[config.mk]
export PLATFORM = ihp-sg13g2
export DESIGN_NAME = hazard_ctrl
export DESIGN_NICKNAME = d
export VERILOG_FILES = /design/src/rtl/hazard_ctrl.sv
export SDC_FILE = /design/constraint.sdc
export NUM_CORES = 1
export LEC_CHECK = 0
export ABC_AREA = 1
export ABC_CLOCK_PERIOD_IN_PS = 860
export BUFFER_PORTS_ARGS = -buffer_cell sg13g2_buf_2
export CORE_AREA = 25 25 88 91
export DETAILED_ROUTE_END_ITERATION = 8
export DIE_AREA = 0 0 113 116
export GPL_ROUTABILITY_DRIVEN = 0
export RECOVER_POWER = 50
export SYNTH_ARGS = -nofsm -noshare
export SYNTH_HDL_FRONTEND = slang
export SYNTH_SLANG_ARGS = --single-unit
[constraint.sdc]
create_clock -name clk -period 0.86 [get_ports clk]
set_input_delay 0.086 -clock clk [delete_from_list [all_inputs] [get_ports clk]]
set_output_delay 0.086 -clock clk [all_outputs]
set_load 0.005 [all_outputs]
[src/rtl/hazard_ctrl.sv]
// Pipeline hazard and stall controller for the 5-stage MIPS core.
// Ports: ID/EX register fields and branch result in; PC/IF-ID/ID-EX enables,
//        flush and bubble, and multiply/divide start/busy out.
// Optional macro HAZARD_STATS_EN adds saturating stall_cnt/flush_cnt outputs.
module hazard_ctrl #(
  parameter int MD_LAT = 4,
  parameter int CNT_W  = 4
) (
  input  logic       clk,
  input  logic       rst_n,
  input  logic [4:0] ID_rs,
  input  logic [4:0] ID_rt,
  input  logic       ID_usesRt,
  input  logic       ID_mdOp,
  input  logic       ID_usesHiLo,
  input  logic [4:0] IDEX_rt,
  input  logic       IDEX_memRead,
  input  logic       EX_branchTaken,
  output logic       PC_write,
  output logic       IFID_write,
  output logic       IFID_flush,
  output logic       IDEX_bubble,
  output logic       MD_start,
`ifdef HAZARD_STATS_EN
  output logic [15:0] stall_cnt,
  output logic [15:0] flush_cnt,
`endif
  output logic       MD_busy
);

  typedef enum logic {RUN = 1'b0, MD_BUSY = 1'b1} state_t;

  state_t           state_q, state_d;
  logic [CNT_W-1:0] md_cnt_q, md_cnt_d;
  logic             load_use;
  logic             md_hazard;
  logic             stall;

  // r0 is never a real destination, so a load into it cannot create a hazard.
  assign load_use  = IDEX_memRead && (IDEX_rt != 5'd0) &&
                     ((IDEX_rt == ID_rs) || (ID_usesRt && (IDEX_rt == ID_rt)));
  assign md_hazard = (state_q == MD_BUSY) && (ID_usesHiLo || ID_mdOp);
  assign stall     = load_use || md_hazard;

  // State register
  always_ff @(posedge clk or negedge rst_n) begin
    if (!rst_n) begin
      state_q  <= RUN;
      md_cnt_q <= '0;
    end else begin
      state_q  <= state_d;
      md_cnt_q <= md_cnt_d;
    end
  end

  // Next-state logic; the busy counter is unaffected by branches.
  always_comb begin
    state_d  = state_q;
    md_cnt_d = md_cnt_q;
    case (state_q)
      RUN: begin
        if (MD_start) begin
          state_d  = MD_BUSY;
          md_cnt_d = CNT_W'(MD_LAT - 1);
        end
      end
      MD_BUSY: begin
        if (md_cnt_q <= CNT_W'(1)) begin
          state_d  = RUN;
          md_cnt_d = '0;
        end else begin
          md_cnt_d = md_cnt_q - CNT_W'(1);
        end
      end
      default: begin
        state_d  = RUN;
        md_cnt_d = '0;
      end
    endcase
  end

  // Output logic: reset forcing, then branch squash, then stall, then flow.
  always_comb begin
    PC_write    = 1'b1;
    IFID_write  = 1'b1;
    IFID_flush  = 1'b0;
    IDEX_bubble = 1'b0;
    MD_start    = 1'b0;
    if (!rst_n) begin
      PC_write    = 1'b0;
      IFID_write  = 1'b0;
      IFID_flush  = 1'b1;
      IDEX_bubble = 1'b1;
    end else if (EX_branchTaken) begin
      // The ID instruction is on the wrong path; any MD op there is killed.
      IFID_flush  = 1'b1;
      IDEX_bubble = 1'b1;
    end else if (stall) begin
      PC_write    = 1'b0;
      IFID_write  = 1'b0;
      IDEX_bubble = 1'b1;
    end else begin
      MD_start    = ID_mdOp && (state_q == RUN);
    end
  end

  assign MD_busy = (state_q == MD_BUSY);

`ifdef HAZARD_STATS_EN
  logic [15:0] stall_cnt_q, stall_cnt_d;
  logic [15:0] flush_cnt_q, flush_cnt_d;

  always_comb begin
    stall_cnt_d = stall_cnt_q;
    flush_cnt_d = flush_cnt_q;
    if (EX_branchTaken && (flush_cnt_q != 16'hFFFF))
      flush_cnt_d = flush_cnt_q + 16'd1;
    if (!EX_branchTaken && stall && (stall_cnt_q != 16'hFFFF))
      stall_cnt_d = stall_cnt_q + 16'd1;
  end

  always_ff @(posedge clk or negedge rst_n) begin
    if (!rst_n) begin
      stall_cnt_q <= '0;
      flush_cnt_q <= '0;
    end else begin
      stall_cnt_q <= stall_cnt_d;
      flush_cnt_q <= flush_cnt_d;
    end
  end

  assign stall_cnt = stall_cnt_q;
  assign flush_cnt = flush_cnt_q;
`endif

endmodule
==> flow_summary.yaml, run 1 <==
synth:
  synth_top_cell_area_share_pct: 29.4
  synth_warnings: 1
  yosysMostFrequentCell: "nand2_1"
  syn-cell-area_um2: 833
  synth_common_cells: "nand2_1 (18), inv_1 (9), nor2_1 (8)"
  ys.flop_type: "dfrbpq_1"
  synthCells: 72
  synth.ff_latch_count: 5
  synth_top_area_cell: "dfrbpq_1"
  yosys-top-cells-area: "dfrbpq_1 (29%), nand2_1 (16%), xor2_1 (8.7%)"
  avgSynthCellArea_um2: 11.6
  mappedNetlistNets: 94
  ys_seq_area_share_pct: 29.4
  yosysUniqueCellTypes: 18
critical_path:
  rrSetupSlack_ns: 0.04
  r2r_start: "md_cnt_q[1]$_DFFE_PN0P_"
  critPathMaxFanout: 4
  crit_family: "simple AND/OR/NAND/NOR gates"
  slowest_delay_ns: 0.14
  end_kind: "register"
  cpMostUsedCell: "nand2_2"
  r2r_cells: 4
  crit_chain: "buf_16 > buf_1 > xor2_1 > nor2_1 > nand2_1 > nand2_1 > nand2_2 > nand4_1 > buf_2 > nand2_2 > nand2_2 > nand2_2"
  crit_required_ns: 0.88
  cp_num_buf_inv: 3
  critPathSlowestCell: "nand4_1"
  setup.worst_path.start_class: "primary input"
  worst-setup-path-type: "primary input to register"
  critPathLaunch: "IDEX_rt[1]"
  r2r_end: "md_cnt_q[0]$_DFFE_PN0P_"
  crit_arrival_ns: 0.91
timing:
  worst_pin_slew_ns: 0.271
  setup-violations-final: 5
  fmax_ghz: 1.12
  rsz0062_at_grt: "true"
  drv_fanout: 0
  hold_violations: 0
  timing.hold.ws_ns: 0.238
  setup_tns_ns: -0.0744
  relSlewSlack_pct: 89.2
  slew_viol_final: 0
  period_needed_ns: 0.891
  fin_ws_ns: -0.0306
  fin_skew_ns: 0.00210
  post-route-period-util_pct: 104
floorplanning:
  n_tap_cell: 0
  coreArea_mm2: 0.00401
  num_rows: 17
  io_pins: 28
  dieArea_mm2: 0.0131
  start_util_pct: 20.8
  die_w_um: 113
  dieHeight_um: 116
finish:
  seq_area_um2: 245
  antenna_cells: 0
  fill_cells: 281
  final_layout_size_suffix_gt1_share_pct: 36.4
  syn_to_final_growth_pct: 51.6
  final_cell_area_mm2: 0.00126
  fin_cells: 110
  fin_nets: 133
  multiInputGateArea_um2: 546
drt:
  drtIter0Drc: 18
  dr.pass1.iters: 4
  drcViolationCount: 0
  wire_per_inst_um: 21.6
  num_vias: 540
  antenna_left: 0
  drt-total-wl_um: 2380
  vias_per_cell: 4.91
hold_path:
  whs_path_depth: 4
  hp-start: "ID_mdOp"
  min-delay-path-class: "primary input to register"
  hold_end: "MD_busy$_DFF_PN0_"
cts:
  cts_tree: "built"
  htreeDepth: 1
  ctsHoldBuffers: 0
  cts_buffers: 3
  clk_path_buf_depth: 2
  root_buffer: "buf_2"
  clock-sinks: 5
  clk_pin_slew_ns: 0.04
  clock_latency_ns: 0.14
global_route:
  grt_pass1_vias: 547
  grt_max_degree: 7
  grt_usage_pct: 2.64
  grt_pass1_wl_um: 3690
  grt_antenna_before_repair: 0
  globalRouteOverflowTotal: 0
place:
  hpwl_um: 2030
  place_inst: 104
  port_buffers: 27
  place_area_mm2: 0.00112
status:
  failed_checks: "setup timing"
  status: "finished with violations"
pwr:
  power_leakage_nw: 178
  ir_drop_uv: 2810
  p_per_area_mw_per_mm2: 804
flow_run:
  max_cap_viol_count: 0
-- final cells by class --
cell class                 instances  area share, %
timing repair buffer              35           29.9
sequential                         5           19.4
inverter                          10           4.89
multi-input combinational         56           43.2
clock inverter                     1          0.431
clock buffer                       3           2.16
-- routing by layer --
metal	up-vias	wire [µm]	global-route usage, %	part of all wire [%]
Metal1	304	-	-	-
Metal2	232	1440	7.03	60
Metal3	4	926	3.84	39
Metal4	0	12	0	0.51
Metal5	-	0	0	0
-- cell usage in the layout, fill, tap and decap left out, types with 2 or more instances in the layout --
cell      synthesis  final
buf_2             0     29
nand2_1          18     14
inv_1             9      9
nor2_1            8      8
nand3_1           7      7
buf_1             1      7
nand2_2           2      6
dfrbpq_1          5      5
xor2_1            5      5
xnor2_1           4      4
o21ai_1           4      4
nor2b_1           2      2
buf_16            0      2
-- flip-flops by register name (all words and copies together), names as in the netlist --
name      cells
md_cnt_q      4
MD_busy       1
-- cells by family after synthesis --
group	count (synthesis)	synth area share [%]
simple gates	42	41.4
buf+inv	11	8.06
compound gates	5	5.45
flops	5	29.4
xor+xnor	9	15.7
-- what timing repair did --
item                                    CTS  global route
endpoints found under the setup margin    7             8
gates cloned                              0             0
pin swaps                                 3             3
resized for setup                         1             9
setup buffers                             2             1
-- worst register-to-register path: stages (launching register included) --
cell	delay (ns)
dfrbpq_1	0.21
nor3_1	0.26
o21ai_1	0.14
nand2_2	0.06
nand2_2	0.04
-- how the worst max path moves through the flow --
stage / to / slack, ns / depth (start not counted)
after global routing: md_cnt_q[0]$_DFFE_PN0P_ / -0.10 / 10
after floorplan: md_cnt_q[0]$_DFFE_PN0P_ / -0.002 / 10
after CTS: PC_write / 0.01 / 9
after global placement: md_cnt_q[1]$_DFFE_PN0P_ / -0.15 / 11
after detailed placement: md_cnt_q[0]$_DFFE_PN0P_ / -0.23 / 11
final: md_cnt_q[0]$_DFFE_PN0P_ / -0.03 / 12
-- power by group --
group	internal (mW)	total, mW	switching (mW)
Sequential	0.428	0.476	0.0479
Combinational	0.203	0.413	0.210
Clock	0.0717	0.127	0.0550
-- stage by stage --
| step | worst slack (ns) | power (mW) | utilization, % |
|---|---|---|---|
| 6_report | -0.0306 | 1.02 | 31.5 |
| 5_1_grt | -0.104 | 1.08 | 31.5 |
| 4_1_cts | 0.0131 | 0.974 | 29.5 |
| 3_5_place_dp | -0.227 | 0.839 | 28.1 |
| 3_3_place_gp | -0.152 | 0.826 | 28.1 |
| 2_1_floorplan | -0.00176 | 0.699 | - |
No activity file was read; power rests on OpenSTA's default activity.
==> run 2: changes to the inputs <==
ABC_AREA = default   (was 1)
PLACE_DENSITY = 0.53   (was default)
==> run 2 against run 1 <==
Total power fell by 17%. Synthesized cell count shrank 29%. Sequential share of layout area rose by 2.4 points. Combinational power decreased by 37%. Synthesized area down 12%. Critical path depth down 4. Register-to-register slack improved by 0.07 ns. The flow still finishes with violations (setup timing). Die area unchanged. Cell count fell by 21%. Clock-buffer cell count is the same. Clock skew up 0.0047 ns.
==> flow_summary.yaml, run 2 <==
status:
  status: "finished with violations"
  failed_checks: "setup timing"
cts:
  clock-sinks: 5
  clk_path_buf_depth: 2
  cts_setup_buffers: 0
  clk_pin_slew_ns: 0.05
  root_buffer: "buf_2"
  clock_latency_ns: 0.15
  htreeDepth: 1
  cts_buffers: 3
  cts_tree: "built"
critical_path:
  crit_arrival_ns: 0.89
  critPathMaxFanout: 3
  setup.worst_path.start_class: "primary input"
  crit_chain: "buf_16 > xor2_1 > nor4_2 > a22oi_1 > buf_1 > o21ai_1 > a21oi_2 > buf_2"
  critPathSlowestCell: "nor4_2"
  slowest_delay_ns: 0.16
  crit_family: "compound AO/OA/AOI/OAI gates"
  cp_num_buf_inv: 3
  end_kind: "output pin"
  crit_required_ns: 0.77
  worst-setup-path-type: "primary input to output pin"
global_route:
  grt_pass1_vias: 477
  grt_max_degree: 8
  globalRouteOverflowTotal: 0
  grt_antenna_before_repair: 0
  grt_pass1_wl_um: 3360
  grt_usage_pct: 2.45
timing:
  hold_violations: 0
  setup-violations-final: 4
  slew_viol_final: 0
  post-route-period-util_pct: 114
  relSlewSlack_pct: 93.1
  fin_ws_ns: -0.116
  setup_tns_ns: -0.373
  fmax_ghz: 1.02
  rsz0062_at_grt: "true"
  worst_pin_slew_ns: 0.173
  fin_skew_ns: 0.00676
  period_needed_ns: 0.976
  drv_fanout: 0
floorplanning:
  io_pins: 28
  start_util_pct: 18.4
  n_tap_cell: 0
  dieArea_mm2: 0.0131
  die_w_um: 113
  num_rows: 17
  dieHeight_um: 116
  coreArea_mm2: 0.00401
synth:
  avgSynthCellArea_um2: 14.4
  ys.flop_type: "dfrbpq_1"
  syn-cell-area_um2: 737
  synth.ff_latch_count: 5
  synth_top_cell_area_share_pct: 33.3
  synth_top_area_cell: "dfrbpq_1"
  yosysMostFrequentCell: "xor2_1"
  synthCells: 51
  synth_warnings: 1
  ys_seq_area_share_pct: 33.3
  synth_common_cells: "xor2_1 (9), o21ai_1 (6), dfrbpq_1 (5)"
  mappedNetlistNets: 73
  yosysUniqueCellTypes: 21
  yosys-top-cells-area: "dfrbpq_1 (33%), xor2_1 (18%), o21ai_1 (7.4%)"
pwr:
  p_per_area_mw_per_mm2: 747
  intPower_mw: 0.631
  power_leakage_nw: 184
  ir_drop_uv: 2860
  power.switching_mw: 0.207
  clockPowerShare_pct: 16.5
  p_sw_share_pct: 24.7
  p_comb_share_pct: 31.2
  total_power_mw: 0.838
  seqPwrFrac_pct: 52.3
drt:
  wire_per_inst_um: 25.0
  num_vias: 429
  antenna_left: 0
  dr.pass1.iters: 4
  drcViolationCount: 0
  drtIter0Drc: 29
  vias_per_cell: 4.93
  drt-total-wl_um: 2180
flow_run:
  max_cap_viol_count: 0
finish:
  final_layout_size_suffix_gt1_share_pct: 39.1
  fin_nets: 110
  syn_to_final_growth_pct: 52.2
  layout_common_cells: "buf_2 (27), xor2_1 (9), o21ai_1 (6), buf_1 (6)"
  post-route-util_pct: 28.0
  top_register: "md_cnt_q"
  final_cell_area_mm2: 0.00112
  final_common_cell: "buf_2"
  antenna_cells: 0
  largest_reg_flops: 4
place:
  hpwl_um: 1860
  port_buffers: 27
  place_area_mm2: 0.00102
hold_path:
  min-delay-path-class: "primary input to register"
-- run 2: changes by cell type after synthesis, sizes merged, moves of 3 or more --
cell,previous run,this run
xnor2,4,1
nor2,8,3
nand2,20,4
nand3,7,0
xor2,5,9
inv,10,4
-- run 2: what timing repair did --
| action | 4_1_cts | 5_1_grt |
|---|---|---|
| hold endpoints to repair | 0 | 0 |
| resized for setup | 3 | 2 |
| endpoints found under the setup margin | 4 | 4 |
| pin swaps | 7 | 1 |
| hold buffers | 0 | 0 |
-- run 2: cells by family (layout without fill, tap and decap cells) --
group / Yosys count / count (layout) / synth area share [%]
and+or+nand+nor: 20 / 20 / 26.8
xor gates and xnor gates: 10 / 10 / 19.7
AOI/OAI and AO/OA: 9 / 9 / 11.3
DFF: 5 / 5 / 33.3
buffers and inverters: 5 / 41 / 3.94
muxes: 2 / 2 / 4.93
-- run 2: layout make-up --
cell class                      instances  area [µm²]
Sequential cell                         5         245
Multi-Input combinational cell         41         468
Clock buffer                            3        27.2
Timing Repair Buffer                   33         354
Fill cell                             290        2890
Inverter                                4        21.8
Clock inverter                          1        5.44
-- run 2: worst paths after layout --
check / startpoint / endpoint / slack (ns) / depth (start not counted)
setup / recovery: IDEX_rt[4] / IFID_write / -0.12 / 8
hold / removal: ID_mdOp / md_cnt_q[1]$_DFFE_PN0P_ / 0.27 / 6
setup reg to reg: MD_busy$_DFF_PN0_ / md_cnt_q[2]$_DFFE_PN0P_ / 0.11 / 4
hold reg to reg: md_cnt_q[3]$_DFFE_PN0P_ / md_cnt_q[3]$_DFFE_PN0P_ / 0.32 / 2
max in group asynchronous: rst_n / md_cnt_q[2]$_DFFE_PN0P_ / 0.49 / 2
min in group asynchronous: rst_n / md_cnt_q[3]$_DFFE_PN0P_ / 0.34 / 2
-- run 2: per-stage QoR --
stage	setup slack (ns)	instances	hold WS, ns
2_1_floorplan	-0.00361	51	0.183
3_3_place_gp	-0.121	83	0.302
3_5_place_dp	-0.144	83	0.297
4_1_cts	-0.120	87	0.278
5_1_grt	-0.177	87	0.306
6_report	-0.116	87	0.271
-- run 2: per-layer routing --
metal   routed length (µm)  global-route usage [%]  share of wire [%]
Metal5                   0                       0                  0
Metal4                   5                       0               0.23
Metal3                1160                    4.82                 53
Metal2                1010                    4.96                 46
-- run 2: worst register-to-register path, delay by kind of cell, from the launching register on --
kind | cells | stage delay, ns
flops | 1 | 0.24
simple gates | 3 | 0.24
mux | 1 | 0.17
-- run 2: power by group through the flow --
stage	clock, mW	sequential, mW	combinational [mW]
after CTS	0.141	0.441	0.258
after floorplan	0	0.437	0.144
final	0.139	0.438	0.261
after global placement	0	0.442	0.245
after global routing	0.152	0.445	0.292
after detailed placement	0	0.444	0.246
==> run 3: changes to the inputs <==
CORE_AREA = 24 24 87 90   (was 25 25 88 91)
DIE_AREA = 0 0 111 114   (was 0 0 113 116)
==> run 3 against run 2 <==
The run still ends with setup timing unresolved. Wire length fell by 0.97%. Sequential share of layout area fell by 1.3 points. Cell count rose by 2.3%. Flip-flop and latch count did not move. Critical path type unchanged.
==> flow_summary.yaml, run 3 (synthesized netlist as in run 2, its figures left out) <==
cts:
  clk_pin_slew_ns: 0.04
  clock-sinks: 5
  htreeDepth: 1
  ctsHoldBuffers: 0
  root_buffer: "buf_2"
  cts_tree: "built"
  clk_path_buf_depth: 2
  cts_buffers: 3
  clock_latency_ns: 0.15
pwr:
  ir_drop_uv: 5890
  power_leakage_nw: 170
  total_power_mw: 0.875
  power.switching_mw: 0.217
  p_sw_share_pct: 24.8
  clockPowerShare_pct: 15.5
  p_per_area_mw_per_mm2: 734
  intPower_mw: 0.658
  seqPwrFrac_pct: 50.1
  p_comb_share_pct: 34.4
drt:
  drtIter0Drc: 26
  dr.pass1.iters: 2
  antenna_left: 0
  wl_metal3_um: 1100
  drcViolationCount: 0
  vias_per_cell: 5.02
  dr_wl_metal4_um: 0
  num_vias: 447
  wire_per_inst_um: 24.2
  drt-total-wl_um: 2150
  wl_metal2_um: 1050
critical_path:
  crit_required_ns: 0.77
  r2r_end: "MD_busy$_DFF_PN0_"
  r2r_cells: 5
  setup.worst_path.start_class: "primary input"
  end_kind: "output pin"
  crit_arrival_ns: 0.85
  r2r_start: "MD_busy$_DFF_PN0_"
  rrSetupSlack_ns: 0.07
  critPathMaxFanout: 3
  worst-setup-path-type: "primary input to output pin"
global_route:
  grt_pass1_vias: 517
  grt_max_degree: 8
  grt_usage_pct: 2.50
  grt_pass1_wl_um: 3300
  globalRouteOverflowTotal: 0
  grt_antenna_before_repair: 0
timing:
  hold_violations: 0
  relSlewSlack_pct: 93.0
  worst_pin_slew_ns: 0.176
  fin_skew_ns: 0.00625
  setup-violations-final: 8
  fmax_ghz: 1.06
  period_needed_ns: 0.940
  post-route-period-util_pct: 109
  slew_viol_final: 0
  rsz0062_at_grt: "true"
  drv_fanout: 0
  fin_ws_ns: -0.0798
floorplanning:
  n_tap_cell: 0
  dieHeight_um: 114
  coreArea_mm2: 0.00380
  dieArea_mm2: 0.0127
  io_pins: 28
  die_w_um: 111
  start_util_pct: 19.4
  num_rows: 16
finish:
  final_layout_size_suffix_gt1_share_pct: 43.8
  layout_common_cells: "buf_2 (27), xor2_1 (9), o21ai_1 (6), buf_1 (6)"
  final_cell_area_mm2: 0.00119
  final_common_cell: "buf_2"
  syn_to_final_growth_pct: 61.8
  largest_reg_flops: 4
  fin_cells: 89
  top_register: "md_cnt_q"
  fin_nets: 112
  antenna_cells: 0
  post-route-util_pct: 31.3
hold_path:
  whs_path_depth: 5
  hp-start: "ID_mdOp"
  min-delay-path-class: "primary input to register"
  hold_end: "md_cnt_q[2]$_DFFE_PN0P_"
status:
  status: "finished with violations"
  failed_checks: "setup timing"
place:
  place_area_mm2: 0.00102
  hpwl_um: 1830
  port_buffers: 27
  preCtsSetupSlack_ns: -0.197
  place_inst: 83
flow_run:
  max_cap_viol_count: 0
[run 3: routing by layer]
layer | GRT usage [%] | share of wire (%) | vias up
Metal4 | 0 | 0 | 0
Metal3 | 4.69 | 51 | 0
Metal5 | 0 | 0 | -
Metal2 | 5.36 | 49 | 196
Metal1 | - | - | 251
[run 3: metrics by stage]
stage / setup TNS (ns) / hold WS [ns]
3_3_place_gp: -1.30 / 0.300
4_1_cts: -0.508 / 0.311
2_1_floorplan: -0.00361 / 0.183
6_report: -0.342 / 0.305
3_5_place_dp: -1.39 / 0.300
5_1_grt: -1.04 / 0.328
[run 3: cell type report]
type	count	area (µm²)
clock buffers	3	27.2
clock inverters	1	5.44
fillers	268	2610
inverters	4	21.8
multi-input cells	41	479
flip-flops and latches	5	245
repair buffers	35	414
[run 3: worst max-delay path by stage]
stage | from | to | slack, ns | depth (start not counted)
4_1_cts | IDEX_rt[1] | IFID_write | -0.09 | 8
6_report | IDEX_rt[4] | PC_write | -0.08 | 8
5_1_grt | IDEX_rt[4] | PC_write | -0.17 | 8
3_3_place_gp | IDEX_rt[3] | MD_busy$_DFF_PN0_ | -0.19 | 7
3_5_place_dp | IDEX_rt[3] | MD_busy$_DFF_PN0_ | -0.20 | 7
2_1_floorplan | IDEX_rt[3] | md_cnt_q[3]$_DFFE_PN0P_ | -0.004 | 5
[run 3: power by group through the flow]
stage	combinational [mW]	sequential [mW]	clock [mW]
2_1_floorplan	0.144	0.437	0
3_3_place_gp	0.250	0.443	0
3_5_place_dp	0.252	0.444	0
4_1_cts	0.274	0.440	0.139
5_1_grt	0.334	0.450	0.158
6_report	0.301	0.439	0.135
[run 3: timing repair]
item,in CTS,in global routing
pin swaps,10,4
endpoints found under the setup margin,8,8
setup buffers,2,0
resized for setup,5,6
[run 3: critical path, cell delays in order]
cell,delay (ns)
buf_16,0.06
xor2_1,0.10
nor4_2,0.14
a22oi_1,0.10
buf_1,0.09
o21ai_1,0.10
a21oi_2,0.08
buf_2,0.09
